**src/rtl/alu_share_arbiter.sv**
```systemverilog
// Round-robin sharing of one single-cycle ALU between two requesters.
// Each operation is captured, run through the ALU and returned with flags. Only one operation is in flight at a time.

module alu_share_alu #(
  parameter int DATA_W = 32,
  parameter int OP_W   = 3
) (
  input  logic [DATA_W-1:0] a_i,
  input  logic [DATA_W-1:0] b_i,
  input  logic [OP_W-1:0]   op_i,
  output logic [DATA_W-1:0] result_o,
  output logic [4:0]        flags_o,
  output logic              err_o
);
  localparam logic [OP_W-1:0] OP_ADD = 3'b000;
  localparam logic [OP_W-1:0] OP_SUB = 3'b001;
  localparam logic [OP_W-1:0] OP_AND = 3'b010;
  localparam logic [OP_W-1:0] OP_OR  = 3'b011;
  localparam logic [OP_W-1:0] OP_SLT = 3'b101;

  logic              is_sub;
  logic [DATA_W-1:0] b_eff;
  logic [DATA_W:0]   sum;
  logic [DATA_W-1:0] diff;
  logic              lt;
  logic              carry;
  logic              ovf;
  logic              slt;

  always_comb begin
    is_sub   = (op_i == OP_SUB);
    b_eff    = is_sub ? ~b_i : b_i;
    sum      = {1'b0, a_i} + {1'b0, b_eff} + {{DATA_W{1'b0}}, is_sub};
    diff     = a_i - b_i;
    // Signed less-than: differing signs decide directly, otherwise the difference sign does.
    lt       = (a_i[DATA_W-1] ^ b_i[DATA_W-1]) ? a_i[DATA_W-1] : diff[DATA_W-1];
    result_o = '0;
    carry    = 1'b0;
    ovf      = 1'b0;
    slt      = 1'b0;
    err_o    = 1'b0;
    case (op_i)
      OP_ADD, OP_SUB: begin
        result_o = sum[DATA_W-1:0];
        carry    = sum[DATA_W];
        ovf      = (a_i[DATA_W-1] == b_eff[DATA_W-1]) && (sum[DATA_W-1] != a_i[DATA_W-1]);
      end
      OP_AND: result_o = a_i & b_i;
      OP_OR:  result_o = a_i | b_i;
      OP_SLT: begin
        result_o = {{(DATA_W-1){1'b0}}, lt};
        slt      = lt;
      end
      default: err_o = 1'b1;
    endcase
    flags_o = {slt, ovf, carry, result_o[DATA_W-1], (result_o == '0)};
  end
endmodule

module alu_share_arbiter #(
  parameter int DATA_W = 32,
  parameter int OP_W   = 3
) (
  input  logic              clk,
  input  logic              rst_n,
  input  logic              req0_valid,
  output logic              req0_ready,
  input  logic [DATA_W-1:0] req0_a,
  input  logic [DATA_W-1:0] req0_b,
  input  logic [OP_W-1:0]   req0_op,
  input  logic              req1_valid,
  output logic              req1_ready,
  input  logic [DATA_W-1:0] req1_a,
  input  logic [DATA_W-1:0] req1_b,
  input  logic [OP_W-1:0]   req1_op,
  output logic              resp0_valid,
  input  logic              resp0_ready,
  output logic              resp1_valid,
  input  logic              resp1_ready,
  output logic [DATA_W-1:0] resp_result,
  output logic [4:0]        resp_flags,
  output logic              resp_err,
  output logic              busy
);
  typedef enum logic [1:0] {IDLE, EXEC, RESP} state_t;

  state_t            state_q;
  logic              rr_ptr_q;
  logic              owner_q;
  logic [DATA_W-1:0] a_q;
  logic [DATA_W-1:0] b_q;
  logic [OP_W-1:0]   op_q;
  logic [DATA_W-1:0] result_q;
  logic [4:0]        flags_q;
  logic              err_q;
  logic              resp0_valid_q;
  logic              resp1_valid_q;

  logic              owner_d;
  logic              accept;
  logic              resp_hs;
  logic [DATA_W-1:0] alu_result;
  logic [4:0]        alu_flags;
  logic              alu_err;

  // Requester 1 wins when it is alone or when both ask and it holds priority.
  assign owner_d    = req1_valid & (~req0_valid | rr_ptr_q);
  assign accept     = (state_q == IDLE) & (req0_valid | req1_valid);
  assign req0_ready = (state_q == IDLE) & req0_valid & ~owner_d;
  assign req1_ready = (state_q == IDLE) & owner_d;
  assign resp_hs    = owner_q ? resp1_ready : resp0_ready;

  alu_share_alu #(.DATA_W(DATA_W), .OP_W(OP_W)) u_alu (
    .a_i      (a_q),
    .b_i      (b_q),
    .op_i     (op_q),
    .result_o (alu_result),
    .flags_o  (alu_flags),
    .err_o    (alu_err)
  );

  always_ff @(posedge clk or negedge rst_n) begin
    if (!rst_n) begin
      state_q       <= IDLE;
      rr_ptr_q      <= 1'b0;
      owner_q       <= 1'b0;
      a_q           <= '0;
      b_q           <= '0;
      op_q          <= '0;
      result_q      <= '0;
      flags_q       <= '0;
      err_q         <= 1'b0;
      resp0_valid_q <= 1'b0;
      resp1_valid_q <= 1'b0;
    end else begin
      case (state_q)
        IDLE: begin
          if (accept) begin
            a_q     <= owner_d ? req1_a  : req0_a;
            b_q     <= owner_d ? req1_b  : req0_b;
            op_q    <= owner_d ? req1_op : req0_op;
            owner_q <= owner_d;
            state_q <= EXEC;
          end
        end
        EXEC: begin
          result_q      <= alu_result;
          flags_q       <= alu_flags;
          err_q         <= alu_err;
          resp0_valid_q <= ~owner_q;
          resp1_valid_q <= owner_q;
          state_q       <= RESP;
        end
        RESP: begin
          // Priority flips to the other requester whether or not it is waiting.
          if (resp_hs) begin
            rr_ptr_q      <= ~owner_q;
            resp0_valid_q <= 1'b0;
            resp1_valid_q <= 1'b0;
            state_q       <= IDLE;
          end
        end
        default: state_q <= IDLE;
      endcase
    end
  end

  assign resp0_valid = resp0_valid_q;
  assign resp1_valid = resp1_valid_q;
  assign resp_result = result_q;
  assign resp_flags  = flags_q;
  assign resp_err    = err_q;
  assign busy        = (state_q != IDLE);
endmodule

```
**config.mk**
```make
export PLATFORM = asap7
export DESIGN_NAME = alu_share_arbiter
export DESIGN_NICKNAME = d
export VERILOG_FILES = /design/src/rtl/alu_share_arbiter.sv
export SDC_FILE = /design/constraint.sdc
export NUM_CORES = 1
export LEC_CHECK = 0
export ABC_AREA = 1
export BUFFER_PORTS_ARGS = -buffer_cell BUFx2_ASAP7_75t_R
export CAP_MARGIN = 40
export CORE_UTILIZATION = 64
export CORNER = WC
export CTS_BUF_LIST = BUFx4_ASAP7_75t_R BUFx8_ASAP7_75t_R BUFx16f_ASAP7_75t_R
export CTS_CLUSTER_DIAMETER = 5
export CTS_CLUSTER_SIZE = 40
export DETAILED_ROUTE_END_ITERATION = 8
export GPL_TIMING_DRIVEN = 0
export PLACE_DENSITY_LB_ADDON = 0.08
export SLEW_MARGIN = 20
export SYNTH_ARGS = -nofsm -noshare
export SYNTH_HDL_FRONTEND = slang
export SYNTH_SLANG_ARGS = --single-unit
```
**constraint.sdc**
```tcl
# times in ps, capacitances in fF
create_clock -name clk -period 2210 [get_ports clk]
set_input_delay 110.5 -clock clk [delete_from_list [all_inputs] [get_ports clk]]
set_output_delay 110.5 -clock clk [all_outputs]
set_load 5 [all_outputs]
```
After elaboration in Yosys (flattened, before gate mapping) --
Cells that the tools add are included. W data, S select, Z words.
Word-level totals: register bits after elaboration 111, bits in latches 0, memory bits (writable) 0, memory bits (read-only) 0, input port bits 140, output and inout port bits 43, memories kept 0
Cells by class: add/subtract/negate cells 3, $mul 0, div/mod/pow operators 0, order comparisons 0, eq/ne operators 10, shifts and indexed selects 0, muxes and demuxes 17, bitwise gates (word level) 14, reductions and logical operators 12
Operators by type and width (number):
- $pmux W32 S4 | 1
- $mux W32 | 3
- $add A32 B32 Y33 | 1
- $add A33 B1 Y33 | 1
- $and A32 B32 Y32 | 1
- $logic_not A32 Y1 | 1
- $not A32 Y32 | 1
- $or A32 B32 Y32 | 1
- $sub A32 B32 Y32 | 1
- $reduce_and A2 Y1 | 4
- $mux W1 | 7
- $eq A3 B2 Y1 const B | 2
- $pmux W2 S3 | 1
- $and A1 B1 Y1 | 5
- $reduce_or A5 Y1 | 1
- $mux W2 | 2
- $ne A2 B2 Y1 const B | 2
- $pmux W1 S2 | 2
- $reduce_bool A2 Y1 | 2
- $eq A3 B1 Y1 const B | 1
- $eq A3 B3 Y1 const B | 1
- $logic_not A3 Y1 | 1
- $mux W3 | 1
- $not A1 Y1 | 3
- 9 further kinds | 10

Logic depth before layout (Yosys ltp) --
Gate-level depths: netlist of the first run.
depth after elaboration 7, mapped depth 22, depth with buffers taken out 19

Hierarchy --
From an unflattened synthesis of the first run, not the netlist that was laid out.
Second synthesis, totals: cells, all modules 1641, area, all modules 186.507 µm²
Modules (own cells, without submodules):
- alu_share_alu | instances 1, cells an instance 1002, area an instance 96.403 µm², sequential area each 0.000 µm²
- alu_share_arbiter | instances 1, cells an instance 639, area an instance 90.104 µm², sequential area each 42.078 µm²

Worst setup path after synthesis of the first run --
No wires, ideal clock.
path kind register -> register, start point register op_q[2], end point register flags_q[0] (netlist: resp_flags[0]), setup time 36.6 ps, arrival 691.3 ps, data required time 2173.4 ps, slack 1482.1 ps, cell stages (with the launch flop) 20, period minus slack after synthesis 727.9 ps, path through DFFASRHQNx1 > NAND2x2 > NOR2x2 > BUFx12f > BUFx12f > XOR2x2 > FAx1 > NAND3x1 > NOR2x1 > INVx1 > AOI21x1 > NAND2x1 > AOI21x1 > NOR2x1 > AOI21x1 > AOI21x1 > NAND2x1 > NOR2x1 > NAND3x1 > OAI21x1
On the way: longest elaborated chain between the ends 6, elaborated cells on any way between the ends 11
Ends and longest elaborated chain:
- start, declared | line 92 | logic [OP_W-1:0] op_q;
- start signal, assigned | line 141 | op_q <= owner_d ? req1_op : req0_op;
- $eq A3 B1 Y1 | line 31, 42
- $mux W32 | line 32 | b_eff = is_sub ? ~b_i : b_i;
- $add A32 B32 Y33 | line 33 | sum = {1'b0, a_i} + {1'b0, b_eff} + {{DATA_W{1'b0}}, is_sub};
- $add A33 B1 Y33 | line 33
- $pmux W32 S4 (*) | line 42 | case (op_i)
- $logic_not A32 Y1 (*) | line 56 | flags_o = {slt, ovf, carry, result_o[DATA_W-1], (result_o == '0)};
- end signal, assigned | line 148 | flags_q <= alu_flags;
- end, declared | line 94 | logic [4:0] flags_q;
Mark *: on every way between the ends. The rest lies on a longest branch, timed or not. A chain may end at the register's enable or synchronous reset.

Final worst setup path of the first run --
Same ends and word-level chain as after synthesis.

==> flow_metrics.tcl, run 1 <==
set metrics [dict create \
    cts_tree "done" \
    period_needed_ps 836 \
    die_h_um 18.1 \
    yosys_most_used_dff "DFFASRHQNx1" \
    postCtsSetupRepairBufs 0 \
    seq_area_frac_synth_pct 25.1 \
    h-tree-depth 3 \
    hold_class "input pin to asynchronous set/reset pin" \
    synth_cells 1449 \
    ys_seq_elements 110 \
    synthToLayoutAreaGrowth_pct 14.8 \
    wire_per_inst_um 2.14 \
    num_vias 13400 \
    setup_viol 0 \
    mostFrequentLayoutCells "247 x INVx1, 232 x BUFx2, 190 x AO21x1" \
    clock-sinks 110 \
    fp.dieW_um 18.1 \
    period_share_pct 37.8 \
    drc_errors 0 \
    crit_arrival_ps 935 \
    grt_max_degree 45 \
    nets 1895 \
    coreArea_um2 255 \
    drtPass1Iterations 4 \
    rsz0062_at_grt "no" \
    port_buffers 182 \
    via_per_inst 7.11 \
    max_stage_delay_ps 143 \
    final_area_um2 191 \
    cts_resized 0 \
    drive_gt1_share_pct 28.3 \
    cts_hold_buffers 1 \
    avgSynthCellArea_um2 0.115 \
    crit_path_cell_trace "NAND2x2, NOR2x2, BUFx12f, BUFx12f, XOR2x2, FAx1, NAND3x1, NOR2x1, OAI21x1, OAI21x1, AND2x2, OAI21x1, NOR2x1, NAND2x1, NOR2x1, NAND2x1, NOR2x1, NAND2x1, OAI21x1" \
    dp_hpwl_um 3520 \
    grt_pass1_wl_um 6230 \
    clock_skew_ps 10.1 \
    layout_commonest_cell "INVx1" \
    cp.required_ps 2310 \
    yosysWarnings 1 \
    postRouteAntennaNets 0 \
    crit_fanout 10 \
    outcome "complete, no violations" \
    startpoint_type "register" \
    overflow 0 \
    cp-end-kind "register" \
    slowest_stage "DFFASRHQNx1" \
    die_area_um2 328 \
    finalMaxSlewViolations 0 \
    finalWirelength_um 4030 \
    fmax_mhz 1200 \
    synth_cell_types 40 \
    path_class "register to register" \
    hold_viol_final 0 \
    dpl_cell_area_um2 188 \
    synth_top_cell_by_area "DFFASRHQNx1" \
    drt_iter0_drc 291 \
    clock-root-buffer "BUFx4" \
    syn-cell-area_um2 166 \
    final_core_util_pct 74.6 \
    clk_pin_slew_worst_paths_ps 53 \
    ys_top_cells_by_area "DFFASRHQNx1 25%, AO21x1 10%, OAI21x1 8.9%" \
    pin_count 183 \
    clock_latency_ps 105 \
    cts_buffers 9 \
    synthArstFlopShare_pct 100 \
    place_congestion 0.611 \
    clock_path_buffers 2 \
    diodes 0 \
    row_count 59 \
    worst_pin_slew_ps 129 \
    slew_headroom_pct 59.6 \
    drv_cap 0 \
    start_util_pct 65.0 \
    tns_ps 0 \
    grt_pass1_vias 12300 \
    yosysTopAreaCellShare_pct 25.1 \
    grt_usage_pct 15.0 \
]
[layout make-up]
type                    count  area, µm²
multi-input cells        1018        107
fillers                  1457       64.9
flip-flops and latches    110       41.7
repair buffers            185       14.1
inverters                 254       11.2
plain buffers              66       6.28
tie cells                 110       4.81
well taps                 118       3.44
clock inverters             6       1.28
clock buffers              10       1.02
[state kept, by name, summed over array words and instances, names as in the netlist]
name	cells
op_q	3
a_q	32
state_q	2
resp_result	31
owner_q	1
resp_err	1
resp_flags	5
resp0_valid	1
resp1_valid	1
b_q	32
rr_ptr_q	1
[logic make-up after synthesis]
group	share of synthesized area, %
AND/OR/NAND/NOR	25.8
flip-flops	25.1
adder cells (fa/ha/maj)	1.31
AO/OA/AOI/OAI	33.3
XOR/XNOR	3.97
other	0.0263
buffers and inverters	10.5
[synth_stat cells (2+ instances only)]
library cell and instances:
AO32x1 20, NAND2x1 149, NAND2x2 21, BUFx12f 6, AO22x1 3, NOR2x2 7, BUFx4f 2, OAI22x1 3
BUFx2 50, AND2x2 48, OA211x2 6, AND3x1 11, AOI21x1 86, AO21x1 190, NOR3x2 2, XOR2x2 39
MAJx2 15, DFFASRHQNx1 110, AOI22x1 6, AOI211x1 2, NOR3x1 11, INVx2 7, BUFx3 5, OR2x2 3
NAND3x1 22, NOR2x1 150, AOI221x1 2, OAI21x1 127, BUFx6f 2, AND4x1 6, INVx1 247, OR3x1 4
OA21x2 80
[worst max-delay path, delay by kind of cell (launching register included)]
family,cells,cell delay [ps]
AOI/OAI and AO/OA,4,122
xor gates and xnor gates,1,60
buffers and inverters,2,80
and+or+nand+nor,11,365
DFF,1,143
adders and majority gates,1,49
[layer usage]
layer  vias to the layer above  part of all wire (%)  wire, µm  GRT usage (%)
M1                        5192                     -         -              -
M2                        6961                    34      1380           36.5
M3                        1109                    47      1870           29.6
M4                          89                    17       675           4.62
M5                           0                   2.3        94           2.89
M6                           0                     0         0              0
M7                           -                     0         0              0
[path summary, 6_finish.rpt]
check	start	to	slack, ps	depth (start not counted)
setup / recovery	op_q[2]$_DFFE_PN0P_	resp_flags[0]$_DFFE_PN0P_	1374	19
hold / removal	rst_n	b_q[27]$_DFFE_PN0P_	21	2
setup reg to reg	op_q[2]$_DFFE_PN0P_	resp_flags[0]$_DFFE_PN0P_	1374	19
hold reg to reg	resp_err$_DFFE_PN0P_	resp_err$_DFFE_PN0P_	82	1
max in group asynchronous	rst_n	resp_result[0]$_DFFE_PN0P_	2065	3
min in group clk	req1_b[25]	b_q[25]$_DFFE_PN0P_	48	3
[metrics by stage]
| stage | std cells | hold slack, ps | setup WS [ps] |
|---|---|---|---|
| after global routing | 1877 | 19.2 | 1352 |
| final | 1877 | 21.4 | 1374 |
| after detailed placement | 1860 | 83.7 | 1388 |
| after CTS | 1877 | 23.3 | 1384 |
| after floorplan | 1558 | 79.1 | 1482 |
| after global placement | 1858 | 82.6 | 1397 |
Power of run 1 is not shown: default switching activity piles up to over one toggle a cycle in this logic, so the estimate is an artifact.
==> inputs of run 2 (changes only) <==
Settings changed: CORE_UTILIZATION 64 to 54.
Clock period 2210 ps to 700 ps, I/O delays scaled along.
==> run 2 against run 1 <==
  * The run now ends with negative setup slack unresolved
  * Utilization down 5.4 points
  * Register-to-register slack lost 1400 ps
  * Worst setup slack got worse by 1400 ps
  * Clock skew fell by 1.4 ps
  * Non-clock buffer count grew 198
  * Count of clock-buffer cells in the layout grew 5
  * Via count is 9.6% higher
  * Fmax increased by 11%
  * Critical path depth is 1 higher
  * Design area up 9.8%
  * Critical path type unchanged
==> flow_metrics.tcl, run 2 (synthesized netlist as in run 1, its figures left out) <==
set metrics [dict create \
    outcome "finished, violations left" \
    violations "negative setup slack" \
    die_h_um 19.5 \
    port_buffers 182 \
    worst_slack_ps -56.0 \
    nets 2093 \
    setup.worst_path.end "resp_flags[0]$_DFFE_PN0P_" \
    drtPass1Iterations 4 \
    h-tree-depth 3 \
    clock-sinks 110 \
    drv_cap 0 \
    clk_pin_slew_worst_paths_ps 47 \
    wire_per_inst_um 2.16 \
    start_util_pct 54.9 \
    grt_usage_pct 14.0 \
    period_share_pct 108 \
    dp_hpwl_um 3660 \
    grt_pass1_wl_um 6730 \
    startpoint "op_q[1]$_DFFE_PN0P_" \
    finalWirelength_um 4500 \
    mostFrequentLayoutCells "405 x BUFx2, 243 x INVx1, 189 x AO21x1" \
    clock_path_buffers 2 \
    grt_max_degree 46 \
    clock_latency_ps 103 \
    m2_usage_pct 34.8 \
    via_per_inst 7.02 \
    drive_gt1_share_pct 37.7 \
    cp-end-kind "register" \
    startpoint_type "register" \
    crit_arrival_ps 853 \
    row_count 64 \
    placed_cells 1870 \
    drc_errors 0 \
    path_class "register to register" \
    r2r-end "resp_flags[0]$_DFFE_PN0P_" \
    cp.required_ps 797 \
    slowest_stage "DFFASRHQNx1" \
    r2r_cells 20 \
    synthToLayoutAreaGrowth_pct 26.0 \
    crit_fanout 4 \
    m3_usage_pct 27.0 \
    finalMaxSlewViolations 0 \
    grt_util_m4_pct 3.88 \
    hold_class "input pin to register" \
    die_area_um2 382 \
    pin_count 183 \
    fp.dieW_um 19.5 \
    worst_pin_slew_ps 202 \
    crit_path_cell_trace "BUFx6f, NAND2x2, NOR2x2, BUFx12f, BUFx12f, XOR2x2, FAx1, NAND3x1, NOR2x1, OAI21x1, OAI21x1, AND2x2, OAI21x1, NOR2x1, NAND2x1, NOR2x1, NAND2x1, NOR2x1, NAND2x1, OAI21x1" \
    slew_headroom_pct 36.7 \
    num_vias 14600 \
    hold_viol_final 0 \
    rr_startpoint "op_q[1]$_DFFE_PN0P_" \
    grt_pass1_vias 12800 \
    cts_buffers 9 \
    whs_ps 4.04 \
    rsz0062_at_grt "yes" \
    setup_viol 7 \
    grt.busiest_layer "M2" \
    layout_commonest_cell "BUFx2" \
    place_congestion 0.665 \
    drt_iter0_drc 338 \
    period_needed_ps 756 \
    coreArea_um2 302 \
    clock_skew_ps 8.70 \
    cts_tree "done" \
    clock-root-buffer "BUFx4" \
    diodes 0 \
    final_cell_count_no_fill 2084 \
    max_stage_delay_ps 102 \
    final_core_util_pct 69.2 \
    preCtsSetupSlack_ps -118 \
    overflow 0 \
    fmax_mhz 1320 \
    reg2reg_slack_ps -56 \
    postRouteAntennaNets 0 \
]
==> run 2: changes by cell type in the layout (fill, tap and decap cells not counted), sizes merged <==
| cell | before | now |
|---|---|---|
| CKINVDC | 3 | 0 |
| INV | 257 | 254 |
| BUF | 261 | 464 |
==> run 2: worst min-delay path by stage <==
stage | end | depth (start not counted) | slack, ps | startpoint
floorplan | a_q[0]$_DFFE_PN0P_ | 0 | 7 | rst_n
global placement | resp_err$_DFFE_PN0P_ | 1 | 84 | resp_err$_DFFE_PN0P_
detailed placement | b_q[30]$_DFFE_PN0P_ | 1 | 43 | rst_n
CTS | a_q[28]$_DFFE_PN0P_ | 4 | 0.005 | req0_a[28]
global route | a_q[0]$_DFFE_PN0P_ | 4 | -0.2 | req1_a[0]
finish | a_q[2]$_DFFE_PN0P_ | 4 | 4 | req1_a[2]
==> run 2: worst max-delay path, delay by kind of cell, from the launching register on <==
family	cells	cell delay [ps]
AOI/OAI and AO/OA	4	110
xor gates and xnor gates	1	54
buffers and inverters	3	96
and+or+nand+nor	11	344
DFF	1	102
adders and majority gates	1	37
==> run 2: final cells by class <==
| type | instances | area, µm² |
|---|---|---|
| Tie cell | 110 | 4.81 |
| Buffer | 66 | 6.55 |
| Inverter | 254 | 11.3 |
| Clock buffer | 15 | 1.82 |
| Multi-Input combinational cell | 1018 | 110 |
| Sequential cell | 110 | 41.7 |
| Fill cell | 1729 | 93.1 |
| Tap cell | 128 | 3.73 |
| Timing Repair Buffer | 383 | 29.8 |
==> run 2: metrics by stage <==
stage	TNS, ps	area, µm²
6_report	-211	209
5_1_grt	-424	209
4_1_cts	-152	200
3_5_place_dp	-834	189
3_3_place_gp	-738	188
2_1_floorplan	-25.1	171
==> run 2: timing repair <==
item / CTS / global route
endpoints found under the hold margin: 178 / 35
cloned: 1 / 0
hold buffers: 76 / 55
setup buffers: 34 / 33
pin swaps: 46 / 65
setup endpoints to repair: 23 / 19
gates resized for setup: 25 / 42
==> run 2: metal layers <==
layer,up-vias,wire (µm)
M4,124,622
M1,5584,-
M2,7801,1640
M3,1126,2110
M6,0,0
M7,-,0
M5,0,131
Power of run 2 is left out for the same reason.
==> inputs of run 3 (changes only) <==
Settings changed: CAP_MARGIN 40 to 20, SETUP_SLACK_MARGIN set to 5.0.
==> run 3 against run 2 <==
  * The run still ends with negative setup slack unresolved
  * Sequential share of layout area fell by 0.084 points
  * Global-route usage is 0.063 points higher
  * First-iteration DRC count fell by 1.2%
  * Hold slack improved by 0.48 ps
  * Utilization rose by 0.29 points
  * Highest routed layer is now M6
  * Worst setup slack improved by 1.3 ps
==> flow_metrics.tcl, run 3 (synthesized netlist as in run 1, its figures left out) <==
set metrics [dict create \
    cts_tree "done" \
    drtPass1Iterations 3 \
    preCtsSetupSlack_ps -118 \
    period_needed_ps 755 \
    period_share_pct 108 \
    clock_path_buffers 2 \
    startpoint_type "register" \
    drive_gt1_share_pct 38.2 \
    placed_cells 1870 \
    num_vias 14700 \
    wire_per_inst_um 2.16 \
    cp.required_ps 774 \
    min-delay-start "req1_a[2]" \
    reg2reg_slack_ps -55 \
    cts_buffers 9 \
    rr_startpoint "op_q[1]$_DFFE_PN0P_" \
    coreArea_um2 302 \
    whs_ps 4.53 \
    clk_pin_slew_worst_paths_ps 46 \
    postRouteAntennaNets 0 \
    die_h_um 19.5 \
    outcome "finished, violations left" \
    drc_errors 0 \
    hold_class "input pin to register" \
    slew_headroom_pct 36.7 \
    place_congestion 0.665 \
    rsz0062_at_grt "yes" \
    startpoint "op_q[1]$_DFFE_PN0P_" \
    drv_cap 0 \
    synthToLayoutAreaGrowth_pct 26.5 \
    finalMaxSlewViolations 0 \
    start_util_pct 54.9 \
    grt_usage_pct 14.1 \
    fmax_mhz 1330 \
    clock-sinks 110 \
    pin_count 183 \
    overflow 0 \
    clock_skew_ps 8.84 \
    worst_pin_slew_ps 203 \
    hold_viol_final 0 \
    diodes 0 \
    row_count 64 \
    dp_hpwl_um 3660 \
    finalWirelength_um 4520 \
    nets 2101 \
    drt_iter0_drc 334 \
    violations "negative setup slack" \
    path_class "register to register" \
    final_cell_count_no_fill 2092 \
    clock-root-buffer "BUFx4" \
    crit_arrival_ps 829 \
    grt_pass1_vias 12800 \
    setup_viol 8 \
    h-tree-depth 3 \
    via_per_inst 7.02 \
    grt_max_degree 46 \
    dpl_cell_area_um2 189 \
    crit_fanout 4 \
    clock_latency_ps 103 \
    layout_commonest_cell "BUFx2" \
    worst_slack_ps -54.6 \
    grt_pass1_wl_um 6760 \
    mostFrequentLayoutCells "412 x BUFx2, 241 x INVx1, 189 x AO21x1" \
    final_area_um2 210 \
    cp-end-kind "register" \
    fp.dieW_um 19.5 \
    port_buffers 182 \
    die_area_um2 382 \
]
[run 3: stage by stage]
| stage | utilization [%] | TNS (ps) |
|---|---|---|
| 2_1_floorplan | - | -25.1 |
| 3_3_place_gp | 62.1 | -738 |
| 3_5_place_dp | 62.4 | -834 |
| 4_1_cts | 66.6 | -154 |
| 5_1_grt | 69.5 | -430 |
| 6_report | 69.5 | -223 |
[run 3: per-layer routing]
| metal | up-vias | global-route usage (%) | routed length, µm | part of all wire (%) |
|---|---|---|---|---|
| M3 | 1106 | 27.3 | 2120 | 47 |
| M2 | 7864 | 35.0 | 1640 | 36 |
| M5 | 2 | 2.85 | 128 | 2.8 |
| M6 | 0 | 0 | 3 | 0.066 |
| M4 | 108 | 3.69 | 623 | 14 |
| M1 | 5599 | - | - | - |
| M7 | - | 0 | 0 | 0 |
[run 3: worst paths after layout]
| path | endpoint | depth (start not counted) |
|---|---|---|
| worst max register to register | resp_flags[0]$_DFFE_PN0P_ | 21 |
| max in group asynchronous | b_q[15]$_DFFE_PN0P_ | 5 |
| worst min-delay path | a_q[2]$_DFFE_PN0P_ | 4 |
| worst max-delay path | resp_flags[0]$_DFFE_PN0P_ | 21 |
| min in group asynchronous | a_q[15]$_DFFE_PN0P_ | 5 |
| worst min register to register | resp_err$_DFFE_PN0P_ | 1 |
[run 3: area by class of cell]
| class | count | area, µm² |
|---|---|---|
| multi-input combinational | 1018 | 110 |
| sequential | 110 | 41.7 |
| clock buffer | 15 | 1.82 |
| tap | 128 | 3.73 |
| buffer | 66 | 6.52 |
| timing repair buffer | 391 | 30.6 |
| tie | 110 | 4.81 |
| inverter | 254 | 11.3 |
| fill | 1730 | 92.2 |
[run 3: critical path, stage by stage (launching register included)]
cell and delay (ps):
DFFASRHQNx1 102, BUFx6f 36, NAND2x2 26, NOR2x2 33, BUFx12f 34, BUFx12f 26
BUFx6f 30, NAND2x2 20, NAND3x1 26, NAND2x1 45, NOR2x2 35, NAND2x1 29
OAI21x1 30, AOI21x1 42, XOR2x2 51, AOI21x1 29, NAND2x1 25, NOR2x1 22
NAND2x1 18, NOR2x1 18, NAND2x1 20, OAI21x1 20
[run 3: timing repair]
action,4_1_cts,5_1_grt
endpoints found under the setup margin,24,19
gates cloned,1,0
endpoints found under the hold margin,178,33
hold buffers,76,53
setup buffers,38,39
pin swaps,57,61
resized for setup,39,30
Power of run 3 is left out for the same reason.
